$ cat config.mk
export PLATFORM = ihp-sg13g2
export DESIGN_NAME = drap_ifetch
export DESIGN_NICKNAME = d
export VERILOG_FILES = /design/src/rtl/drap_ifetch.sv
export SDC_FILE = /design/constraint.sdc
export NUM_CORES = 1
export LEC_CHECK = 0
export BUFFER_PORTS_ARGS = -buffer_cell sg13g2_buf_2
export CAP_MARGIN = 20
export CELL_PAD_IN_SITES_DETAIL_PLACEMENT = 1
export CELL_PAD_IN_SITES_GLOBAL_PLACEMENT = 1
export CORE_MARGIN = 30
export CORE_UTILIZATION = 45
export CTS_CLUSTER_SIZE = 7
export DETAILED_ROUTE_END_ITERATION = 8
export PLACE_DENSITY = 0.81
export SYNTH_ARGS = -nofsm -noshare
export SYNTH_HDL_FRONTEND = slang
export SYNTH_SLANG_ARGS = --single-unit
$ cat constraint.sdc
create_clock -name clk -period 1.3 [get_ports clk]
set_input_delay 0.13 -clock clk [delete_from_list [all_inputs] [get_ports clk]]
set_output_delay 0.13 -clock clk [all_outputs]
set_load 0.02 [all_outputs]
$ cat src/rtl/drap_ifetch.sv
`default_nettype none
// ============================================================================
//  Module   : drap_ifetch
//  Purpose  : DRAP instruction fetch unit. Owns the PC and issues word reads
//             to a synchronous-read instruction memory. Returned words are
//             presented to decode over a valid/ready handshake, backed by a
//             one-entry skid buffer. Redirects flush every stage.
//  Revision : 1.0  initial release
// ============================================================================
module drap_ifetch #(
    parameter int          ADDR_W   = 7,
    parameter int          DATA_W   = 32,
    parameter logic [31:0] RESET_PC = 32'h0000_0000
) (
    input  logic              clk,
    input  logic              reset_n,
    output logic [ADDR_W-1:0] imem_address,
    output logic              imem_write,
    output logic [DATA_W-1:0] imem_data_in,
    input  logic [DATA_W-1:0] imem_data_out,
    input  logic              stall,
    input  logic              redirect_valid,
    input  logic [31:0]       redirect_pc,
    output logic              id_valid,
    input  logic              id_ready,
    output logic [DATA_W-1:0] id_instr,
    output logic [31:0]       id_pc,
    output logic [31:0]       id_pc_plus4
);

    localparam logic [31:0] c_PC_STEP   = 32'd4;
    localparam logic [31:0] c_WORD_MASK = 32'hFFFF_FFFC;

    logic [31:0]       r_pc;
    logic              r_inflight_valid;
    logic [31:0]       r_inflight_pc;
    logic              r_skid_valid;
    logic [DATA_W-1:0] r_skid_instr;
    logic [31:0]       r_skid_pc;
    logic              r_id_valid;
    logic [DATA_W-1:0] r_id_instr;
    logic [31:0]       r_id_pc;

    logic w_accept;
    logic w_issue;

    // Output stage can take a word when empty or being drained this edge.
    // A new read may only start if its data is guaranteed a landing place:
    // the skid is empty and either the output moves or nothing is in flight.
    assign w_accept = !r_id_valid || id_ready;
    assign w_issue  = !stall && !r_skid_valid && (w_accept || !r_inflight_valid);

    // Address truncation gives the natural 127 -> 0 wrap of the word index.
    assign imem_address = r_pc[ADDR_W+1:2];
    assign imem_write   = 1'b0;
    assign imem_data_in = '0;

    assign id_valid    = r_id_valid;
    assign id_instr    = r_id_instr;
    assign id_pc       = r_id_pc;
    assign id_pc_plus4 = r_id_pc + c_PC_STEP;

    // PC and in-flight tracking: redirect wins, otherwise advance on issue.
    always_ff @(posedge clk or negedge reset_n) begin
        if (!reset_n) begin
            r_pc             <= RESET_PC;
            r_inflight_valid <= 1'b0;
            r_inflight_pc    <= '0;
        end else if (redirect_valid) begin
            r_pc             <= redirect_pc & c_WORD_MASK;
            r_inflight_valid <= 1'b0;
        end else if (w_issue) begin
            r_pc             <= r_pc + c_PC_STEP;
            r_inflight_valid <= 1'b1;
            r_inflight_pc    <= r_pc;
        end else begin
            r_inflight_valid <= 1'b0;
        end
    end

    // Skid buffer: catches the arriving word when the output stage is blocked.
    always_ff @(posedge clk or negedge reset_n) begin
        if (!reset_n) begin
            r_skid_valid <= 1'b0;
            r_skid_instr <= '0;
            r_skid_pc    <= '0;
        end else if (redirect_valid) begin
            r_skid_valid <= 1'b0;
        end else if (w_accept) begin
            r_skid_valid <= 1'b0;
        end else if (r_inflight_valid) begin
            r_skid_valid <= 1'b1;
            r_skid_instr <= imem_data_out;
            r_skid_pc    <= r_inflight_pc;
        end
    end

    // Output stage: skid has priority over the in-flight word to keep order.
    always_ff @(posedge clk or negedge reset_n) begin
        if (!reset_n) begin
            r_id_valid <= 1'b0;
            r_id_instr <= '0;
            r_id_pc    <= '0;
        end else if (redirect_valid) begin
            r_id_valid <= 1'b0;
        end else if (w_accept) begin
            if (r_skid_valid) begin
                r_id_valid <= 1'b1;
                r_id_instr <= r_skid_instr;
                r_id_pc    <= r_skid_pc;
            end else if (r_inflight_valid) begin
                r_id_valid <= 1'b1;
                r_id_instr <= imem_data_out;
                r_id_pc    <= r_inflight_pc;
            end else begin
                r_id_valid <= 1'b0;
            end
        end
    end

endmodule
`default_nettype wire

==> results of run 1 <==
-- cells in the final DEF (no fill, tap or decap), types with 27 or more instances in the layout --
cell and count:
buf_8 60, nor2_1 67, o21ai_1 31, nor2b_1 60
buf_2 198, dfrbpq_1 182, mux2_1 95, xnor2_1 27
nand2_1 45, xor2_1 32, buf_1 133, a21oi_1 121
dlygate4sd3_1 63, tielo 37
-- worst min-delay path by stage --
stage	startpoint	to	slack, ns	cells past startpoint
6_report	reset_n	r_skid_pc[19]	0.05	1
3_3_place_gp	id_instr[8]	id_instr[8]	0.29	2
5_1_grt	reset_n	r_skid_pc[18]	0.06	1
2_1_floorplan	reset_n	id_instr[0]	0.23	0
3_5_place_dp	id_instr[5]	id_instr[5]	0.29	2
4_1_cts	reset_n	r_skid_pc[18]	0.05	1
-- worst register-to-register path: cells and delay by family (launching register included) --
kind,cells,stage delay [ns]
AND/OR/NAND/NOR,3,0.57
XOR/XNOR,1,0.15
multiplexers,1,0.12
flip-flops,1,0.19
buffers and inverters,1,0.10
-- power by group through the flow --
stage	Sequential, uW	Combinational, uW	Clock [uW]
finish	9510	2980	5470
global route	9600	3250	5780
CTS	9500	2970	5510
detailed placement	9550	2780	0
global placement	9510	2710	0
floorplan	9750	1290	0
-- area by class of cell --
cell class / instances / area share, %
Clock buffer: 50 / 6.93
Multi-Input combinational cell: 562 / 28.7
Sequential cell: 187 / 42.1
Timing Repair Buffer: 427 / 20.9
Tie cell: 37 / 1.23
Inverter: 4 / 0.0999
Clock inverter: 5 / 0.125
-- flip-flops by register name, indices dropped and copies added, names as in the netlist --
name / flops
id_instr: 32
r_skid_instr: 32
id_pc: 30
r_inflight_pc: 30
r_pc: 30
r_skid_pc: 30
id_valid: 1
r_inflight_valid: 1
r_skid_valid: 1
-- cell families after synthesis --
| group | Yosys count | synth area share [%] |
|---|---|---|
| mux | 95 | 10.6 |
| buf+inv | 112 | 5.85 |
| simple gates | 256 | 13.7 |
| xor+xnor | 59 | 5.25 |
| compound gates | 152 | 8.45 |
| other cells | 1 | 0.0445 |
| flops | 187 | 56.2 |
-- what timing repair did --
action / 4_1_cts / 5_1_grt
hold buffers: 63 / 0
setup buffers: 12 / 13
endpoints found under the setup margin: 24 / 84
hold endpoints to repair: 74 / 0
pin swaps: 9 / 13
gates resized for setup: 11 / 26
-- layer usage --
layer	global-route usage (%)	vias up	part of all wire [%]	routed length (um)
Metal4	0.0486	0	0.77	302
Metal3	11.8	59	40	15800
Metal2	21.7	3414	59	22900
Metal1	-	3829	-	-
Metal5	0	-	0	0
-- through the flow --
stage | std cells | util [%] | hold WS [ns] | worst slack [ns] | total power, uW
final | 1272 | 60.7 | 0.0549 | -0.387 | 18000
after global routing | 1272 | 60.7 | 0.0556 | -0.515 | 18600
after CTS | 1262 | 60.2 | 0.0471 | -0.386 | 18000
after detailed placement | 1132 | 52.7 | 0.295 | -0.0440 | 12300
after global placement | 1131 | 52.7 | 0.292 | -0.0105 | 12200
after floorplan | 898 | - | 0.227 | -0.0263 | 11000
==> impl_metrics.tcl, run 1 <==
set metrics [dict create \
    min_period_ns 1.69 \
    rsz0062_at_grt "true" \
    h-tree-depth 5 \
    core_um2 35900 \
    rows 50 \
    ir_drop_uv 13500 \
    area_growth_pct 33.7 \
    clkSinkCount 187 \
    endpoint_kind "output port" \
    seq_area_frac_synth_pct 56.2 \
    p_int_uw 14100 \
    regArea_um2 9170 \
    critical_path_depth 9 \
    crit_fanout 3 \
    p_sw_share_pct 21.5 \
    r2r_end "r_pc[30]" \
    drive_above_1_share_pct 23.8 \
    r2r_setup_slack_ns 0.06 \
    finalClockSkew_ns 0.0103 \
    yosysMostFrequentCell "dfrbpq_1" \
    synth_common_cells "dfrbpq_1, a21oi_1, mux2_1, buf_1, nor2_1" \
    synth_top_cell_area_share_pct 56.2 \
    wl_per_cell_um 30.7 \
    first_pass_iters 4 \
    synth_area_um2 16300 \
    crit_type "register to output port" \
    tightest_slew_ns 0.303 \
    drv_fanout 1 \
    track_usage_pct 8.13 \
    yosysTopAreaCell "dfrbpq_1" \
    start_util_pct 45.4 \
    max_stage_delay_ns 0.19 \
    clock_path_buffers 3 \
    start_kind "register" \
    cts_tree "done" \
    maxSlewHeadroom_pct 87.9 \
    place_hpwl_mm 29.2 \
    cts_buffers 49 \
    multi_input_area_um2 6250 \
    drv_slew 0 \
    failed_checks "max-fanout violations, negative setup slack" \
    netlist_instances 862 \
    diodes 0 \
    n_fill_cell 2203 \
    viasPerCell 5.74 \
    drt-total-wl_mm 39.0 \
    layout.nets 1337 \
    tns_ns -6.81 \
    worst_slack_ns -0.387 \
    ys_types 27 \
    ys.flop_type "dfrbpq_1" \
    critPathLaunch "id_pc[5]" \
    num_tap_cells 0 \
    root_buffer "buf_8" \
    clock.fmax_mhz 593 \
    endpoint "id_pc_plus4[14]" \
    synth.avg_cell_area_um2 18.9 \
    ys_warn_count 1 \
    io_pins 206 \
    insertion_delay_ns 0.38 \
    drt_iter0_drc 370 \
    p_leak_uw 0.936 \
    status "complete, but fails checks" \
    setup_violations 25 \
    rr_startpoint "r_pc[6]" \
    grt_overflow_total 0 \
    hold_violations 0 \
    grt_max_degree 17 \
    worstHoldPathType "input pin to asynchronous set/reset pin" \
    combPwrFrac_pct 16.6 \
    portBuffers 166 \
    grt_pass1_vias 7963 \
    die_w_um 250 \
    min_period_over_period_pct 130 \
    antenna_found_initial 0 \
    slowest_stage "dfrbpq_2" \
    crit_top_cell "buf_2" \
    drc 0 \
    stdcell_area_um2 21800 \
    routabilityCongestion 0.547 \
    synth-seq-cells 187 \
    die_area_um2 62700 \
    arrival_ns 1.56 \
    pwr-share-seq_pct 53.0 \
    path_delay_family "buffers and inverters" \
    grt_pass1_wl_mm 58.6 \
    p_switching_uw 3860 \
    die_h_um 250 \
    path_buf_inv 5 \
    synth_area_leaders "dfrbpq_1, mux2_1, a21oi_1, buf_1, nor2b_1" \
    p_per_area_nw_per_um2 823 \
    p_clk_share_pct 30.4 \
    cp.required_ns 1.17 \
    path_clk_slew_ns 0.03 \
    dpl_cell_area_um2 18900 \
    antenna_left 0 \
    path_cells "buf_1 > nand4_1 > nor2_1 > buf_2 > and3_1 > buf_2 > buf_2 > xor2_1 > buf_2" \
    reg2regPathDepth 6 \
    max_cap_viol_count 0 \
    via_count 7302 \
]
No activity file was read; power rests on OpenSTA's default activity.
==> inputs of run 2 (changes only) <==
--- a/config.mk
+++ b/config.mk
@@ -17,3 +17,4 @@
 export SYNTH_ARGS = -nofsm -noshare
 export SYNTH_HDL_FRONTEND = slang
 export SYNTH_SLANG_ARGS = --single-unit
+export TNS_END_PERCENT = 30
==> run 2 against run 1 <==
The flow still finishes with violations (max-fanout violations, negative setup slack). Utilization shrank 0.11 points. Wire length shrank 0.21%. Sequential cell count is the same. First-iteration DRC count shrank 3.0%. Combinational power is essentially flat. Total power is essentially flat. Non-clock buffer count shrank 3. Fmax is essentially flat. Largest cell class unchanged. Highest routed layer unchanged.
==> impl_metrics.tcl, run 2 (synthesized netlist as in run 1, its figures left out) <==
set metrics [dict create \
    status "complete, but fails checks" \
    failed_checks "max-fanout violations, negative setup slack" \
    dp.cells 1132 \
    tightest_slew_ns 0.303 \
    slowest_stage "dfrbpq_2" \
    pwr-share-seq_pct 53.0 \
    crit_type "register to output port" \
    crit_top_cell "buf_2" \
    clock_path_buffers 3 \
    grt_pass1_wl_mm 58.5 \
    rr_startpoint "r_skid_valid" \
    p_int_uw 14100 \
    cts_tree "done" \
    combPwrFrac_pct 16.6 \
    hold_violations 0 \
    drc 0 \
    rows 50 \
    finalNonFillerCells 1269 \
    p_clk_share_pct 30.4 \
    drv_slew 0 \
    num_tap_cells 0 \
    tns_ns -7.02 \
    layout.nets 1334 \
    setup_violations 25 \
    first_pass_iters 4 \
    final_cell_mix "buf_2, dfrbpq_1, buf_1, a21oi_1, mux2_1" \
    via_count 7282 \
    path_cells "and4_1 > nand4_1 > buf_4 > buf_1 > nor3_2 > buf_2 > nand3_1 > xnor2_1 > buf_2" \
    worst_slack_ns -0.387 \
    wl_metal2_mm 22.9 \
    final_common_cell "buf_2" \
    metal3_length_mm 15.7 \
    h-tree-depth 5 \
    die_h_um 250 \
    critPathLaunch "id_pc[5]" \
    drt-total-wl_mm 38.9 \
    max_stage_delay_ns 0.19 \
    endpoint_kind "output port" \
    grt_pass1_vias 7953 \
    p_per_area_nw_per_um2 825 \
    antenna_found_initial 0 \
    insertion_delay_ns 0.38 \
    wl_per_cell_um 30.7 \
    area_growth_pct 33.4 \
    place_hpwl_mm 29.2 \
    worst_hold_slack_ns 0.0552 \
    drive_above_1_share_pct 23.6 \
    p_sw_share_pct 21.5 \
    crit_fanout 6 \
    grt_max_degree 17 \
    start_kind "register" \
    maxSlewHeadroom_pct 87.9 \
    clkSinkCount 187 \
    cts_buffers 49 \
    p_switching_uw 3860 \
    min_period_ns 1.69 \
    antenna_left 0 \
    finalClockSkew_ns 0.0109 \
    clock.fmax_mhz 593 \
    start_util_pct 45.4 \
    drt_iter0_drc 359 \
    cp.required_ns 1.17 \
    path_clk_slew_ns 0.03 \
    min_period_over_period_pct 130 \
    routabilityCongestion 0.547 \
    worstHoldPathType "input pin to asynchronous set/reset pin" \
    dr_wl_metal4_um 334 \
    p_leak_uw 0.939 \
    max_cap_viol_count 0 \
    io_pins 206 \
    core_um2 35900 \
    root_buffer "buf_8" \
    track_usage_pct 8.13 \
    die_w_um 250 \
    drv_fanout 1 \
    portBuffers 166 \
    diodes 0 \
    arrival_ns 1.56 \
    rsz0062_at_grt "true" \
    r2r_setup_slack_ns 0.07 \
    viasPerCell 5.74 \
    grt_overflow_total 0 \
    die_area_um2 62700 \
    ir_drop_uv 8950 \
]
run 2: power groups by stage:
stage	clock [uW]	combinational (uW)	sequential, uW
CTS	5510	2970	9500
global route	5780	3250	9600
floorplan	0	1290	9750
finish	5460	2970	9510
global placement	0	2710	9510
detailed placement	0	2780	9550
run 2: final timing paths:
path,end,cells past startpoint
worst min-delay path,r_skid_pc[19],1
worst max register to register,id_instr[3],7
worst max-delay path,id_pc_plus4[24],9
worst min register to register,id_instr[5],2
min in group clk,r_pc[11],3
max in group asynchronous,r_inflight_pc[4],5
run 2: metrics by stage:
stage               utilization (%)  worst slack, ns  instance area [um2]  power, uW
CTS                            60.2           -0.386                21600      18000
finish                         60.6           -0.387                21800      17900
global placement               52.7          -0.0105                18900      12200
detailed placement             52.7          -0.0440                18900      12300
floorplan                         -          -0.0263                16600      11000
global route                   60.6           -0.539                21800      18600
run 2: final cells by class:
cell class | count | area, um2
Fill cell | 2200 | 14200
Clock buffer | 50 | 1510
Tie cell | 37 | 269
Inverter | 4 | 21.8
Sequential cell | 187 | 9170
Timing Repair Buffer | 424 | 4510
Multi-Input combinational cell | 562 | 6260
Clock inverter | 5 | 27.2
run 2: layer usage:
layer | share of wire (%) | vias up | global-route usage [%]
Metal1 | - | 3827 | -
Metal2 | 59 | 3403 | 21.7
Metal3 | 40 | 52 | 11.8
Metal4 | 0.86 | 0 | 0.0486
Metal5 | 0 | - | 0
run 2: worst max-delay path, delay by kind of cell (launching register included):
family / cells / cell delay [ns]
and+or+nand+nor: 4 / 0.45
buffers and inverters: 4 / 0.43
DFF: 1 / 0.19
xor gates and xnor gates: 1 / 0.11
run 2: what timing repair did:
action / CTS / global route
resized for setup: 11 / 21
pin swaps: 9 / 9
hold endpoints to repair: 74 / 0
endpoints found under the setup margin: 24 / 84
setup buffers: 11 / 9
hold buffers: 63 / 0
==> inputs of run 3 (changes only) <==
--- a/config.mk
+++ b/config.mk
@@ -9,6 +9,7 @@
 export CAP_MARGIN = 20
 export CELL_PAD_IN_SITES_DETAIL_PLACEMENT = 1
 export CELL_PAD_IN_SITES_GLOBAL_PLACEMENT = 1
+export CORE_ASPECT_RATIO = 1.75
 export CORE_MARGIN = 30
 export CORE_UTILIZATION = 45
 export CTS_CLUSTER_SIZE = 7
==> constraint.sdc (replaced) <==
create_clock -name clk -period 1.3 [get_ports clk]
set_input_delay 0.13 -clock clk [delete_from_list [all_inputs] [get_ports clk]]
set_output_delay 0.13 -clock clk [all_outputs]
set_load 0.005 [all_outputs]
==> run 3 against run 2 <==
The flow still finishes with violations (max-fanout violations, negative setup slack). Final area down 1.3%. First-iteration DRC count down 22%. Clock skew down 0.0031 ns. Utilization down 0.58 points. Sequential cell count unchanged.
==> impl_metrics.tcl, run 3 (synthesized netlist as in run 1, its figures left out) <==
set metrics [dict create \
    drt-total-wl_mm 37.8 \
    routabilityCongestion 0.562 \
    drt_iter0_drc 281 \
    antenna_left 0 \
    final_common_cell "buf_2" \
    max_stage_delay_ns 0.18 \
    rsz0062_at_grt "true" \
    drv_slew 0 \
    first_pass_iters 4 \
    path_cells "and4_1 > nand4_1 > buf_4 > buf_2 > nor3_2 > buf_2 > nand3_1 > xnor2_1 > buf_2" \
    critPathLaunch "id_pc[2]" \
    endpoint_kind "output port" \
    drive_above_1_share_pct 24.1 \
    min_period_over_period_pct 130 \
    rows 66 \
    crit_fanout 4 \
    die_h_um 312 \
    status "complete, but fails checks" \
    h-tree-depth 5 \
    p_total_uw 17400 \
    arrival_ns 1.56 \
    min_period_ns 1.69 \
    multi_input_area_um2 6260 \
    diodes 0 \
    viasPerCell 5.76 \
    io_pins 206 \
    final_core_util_pct 60.0 \
    num_tap_cells 0 \
    rr_startpoint "id_valid" \
    grt_overflow_total 0 \
    clock.fmax_mhz 592 \
    maxSlewHeadroom_pct 88.8 \
    ir_drop_uv 7560 \
    failed_checks "max-fanout violations, negative setup slack" \
    drc 0 \
    dpl_cell_area_um2 18700 \
    p_per_area_nw_per_um2 810 \
    drv_fanout 1 \
    finalClockSkew_ns 0.00785 \
    layout.nets 1314 \
    hold_violations 0 \
    path_clk_slew_ns 0.03 \
    crit_type "register to output port" \
    grt_max_degree 17 \
    track_usage_pct 7.82 \
    worstHoldPathType "input pin to register" \
    path_delay_family "simple AND/OR/NAND/NOR gates" \
    regArea_um2 9160 \
    die_w_um 204 \
    clkSinkCount 187 \
    cp.required_ns 1.17 \
    grt_pass1_vias 7804 \
    clock_path_buffers 3 \
    final_cell_mix "buf_2, dfrbpq_1, a21oi_1, buf_1, mux2_1" \
    root_buffer "buf_8" \
    tightest_slew_ns 0.280 \
    path_buf_inv 4 \
    place_hpwl_mm 29.1 \
    grt_pass1_wl_mm 56.8 \
    insertion_delay_ns 0.37 \
    worst_hold_slack_ns 0.0963 \
    hold_path.startpoint "stall" \
    n_fill_cell 2204 \
    cts_tree "done" \
    slowest_stage "dfrbpq_1" \
    portBuffers 166 \
    cts_buffers 49 \
    p_leak_uw 0.949 \
    max_cap_viol_count 0 \
    setup_violations 24 \
    antenna_found_initial 0 \
    via_count 7187 \
    start_kind "register" \
    core_um2 35800 \
    crit_top_cell "buf_2" \
    stdcell_area_um2 21500 \
    worst_slack_ns -0.388 \
    start_util_pct 45.6 \
    area_growth_pct 31.7 \
    wl_per_cell_um 30.3 \
    die_area_um2 63600 \
]
[run 3: cell types whose count changed in the layout (fill, tap and decap cells not counted), sizes merged]
cell         before  now
dlygate4sd3      63   65
buf             411  388
[run 3: worst reg2reg max path: stages (launching register included)]
cell	delay [ns]
dfrbpq_1	0.20
nand3b_1	0.14
and4_2	0.25
buf_2	0.15
nand4_1	0.16
xnor2_1	0.13
mux2_1	0.12
[run 3: layer usage]
layer   routed length, um  vias to the layer above  track usage, %
Metal3              16100                       73            12.0
Metal1                  -                     3806               -
Metal2              21000                     3308            19.9
Metal5                  0                        -               0
Metal4                763                        0           0.206
[run 3: final timing paths]
path / cells after the start / slack (ns) / end
hold reg to reg: 2 / 0.30 / id_instr[2]
min in group asynchronous: 2 / 0.16 / r_skid_instr[2]
setup / recovery: 9 / -0.39 / id_pc_plus4[24]
max in group asynchronous: 3 / 0.73 / id_instr[23]
setup reg to reg: 6 / 0.03 / r_pc[30]
hold / removal: 5 / 0.1 / r_pc[3]
[run 3: cell type report]
cell class / count / share of cell area (%)
Sequential cell: 187 / 42.7
Multi-Input combinational cell: 562 / 29.1
Timing Repair Buffer: 404 / 19.7
Clock buffer: 49 / 7.00
Tie cell: 37 / 1.25
Clock inverter: 5 / 0.127
Inverter: 4 / 0.101
[run 3: what timing repair did]
| action | CTS | global route |
|---|---|---|
| hold buffers | 65 | 0 |
| endpoints found under the hold margin | 70 | 0 |
| gates resized for setup | 12 | 29 |
| pin swaps | 2 | 16 |
| endpoints found under the setup margin | 27 | 78 |
| setup buffers | 4 | 6 |
[run 3: through the flow]
| step | setup slack, ns | setup TNS (ns) | instances |
|---|---|---|---|
| floorplan | 0.0847 | 0 | 898 |
| global placement | -0.0111 | -0.0111 | 1119 |
| detailed placement | -0.0628 | -0.201 | 1119 |
| CTS | -0.420 | -7.89 | 1242 |
| global route | -0.527 | -10.32 | 1248 |
| finish | -0.388 | -7.00 | 1248 |
[run 3: report_power, final]
group	total, uW	switching, uW	internal [uW]
logic	2470	1150	1320
clock network	5440	1770	3660
registers	9500	443	9050
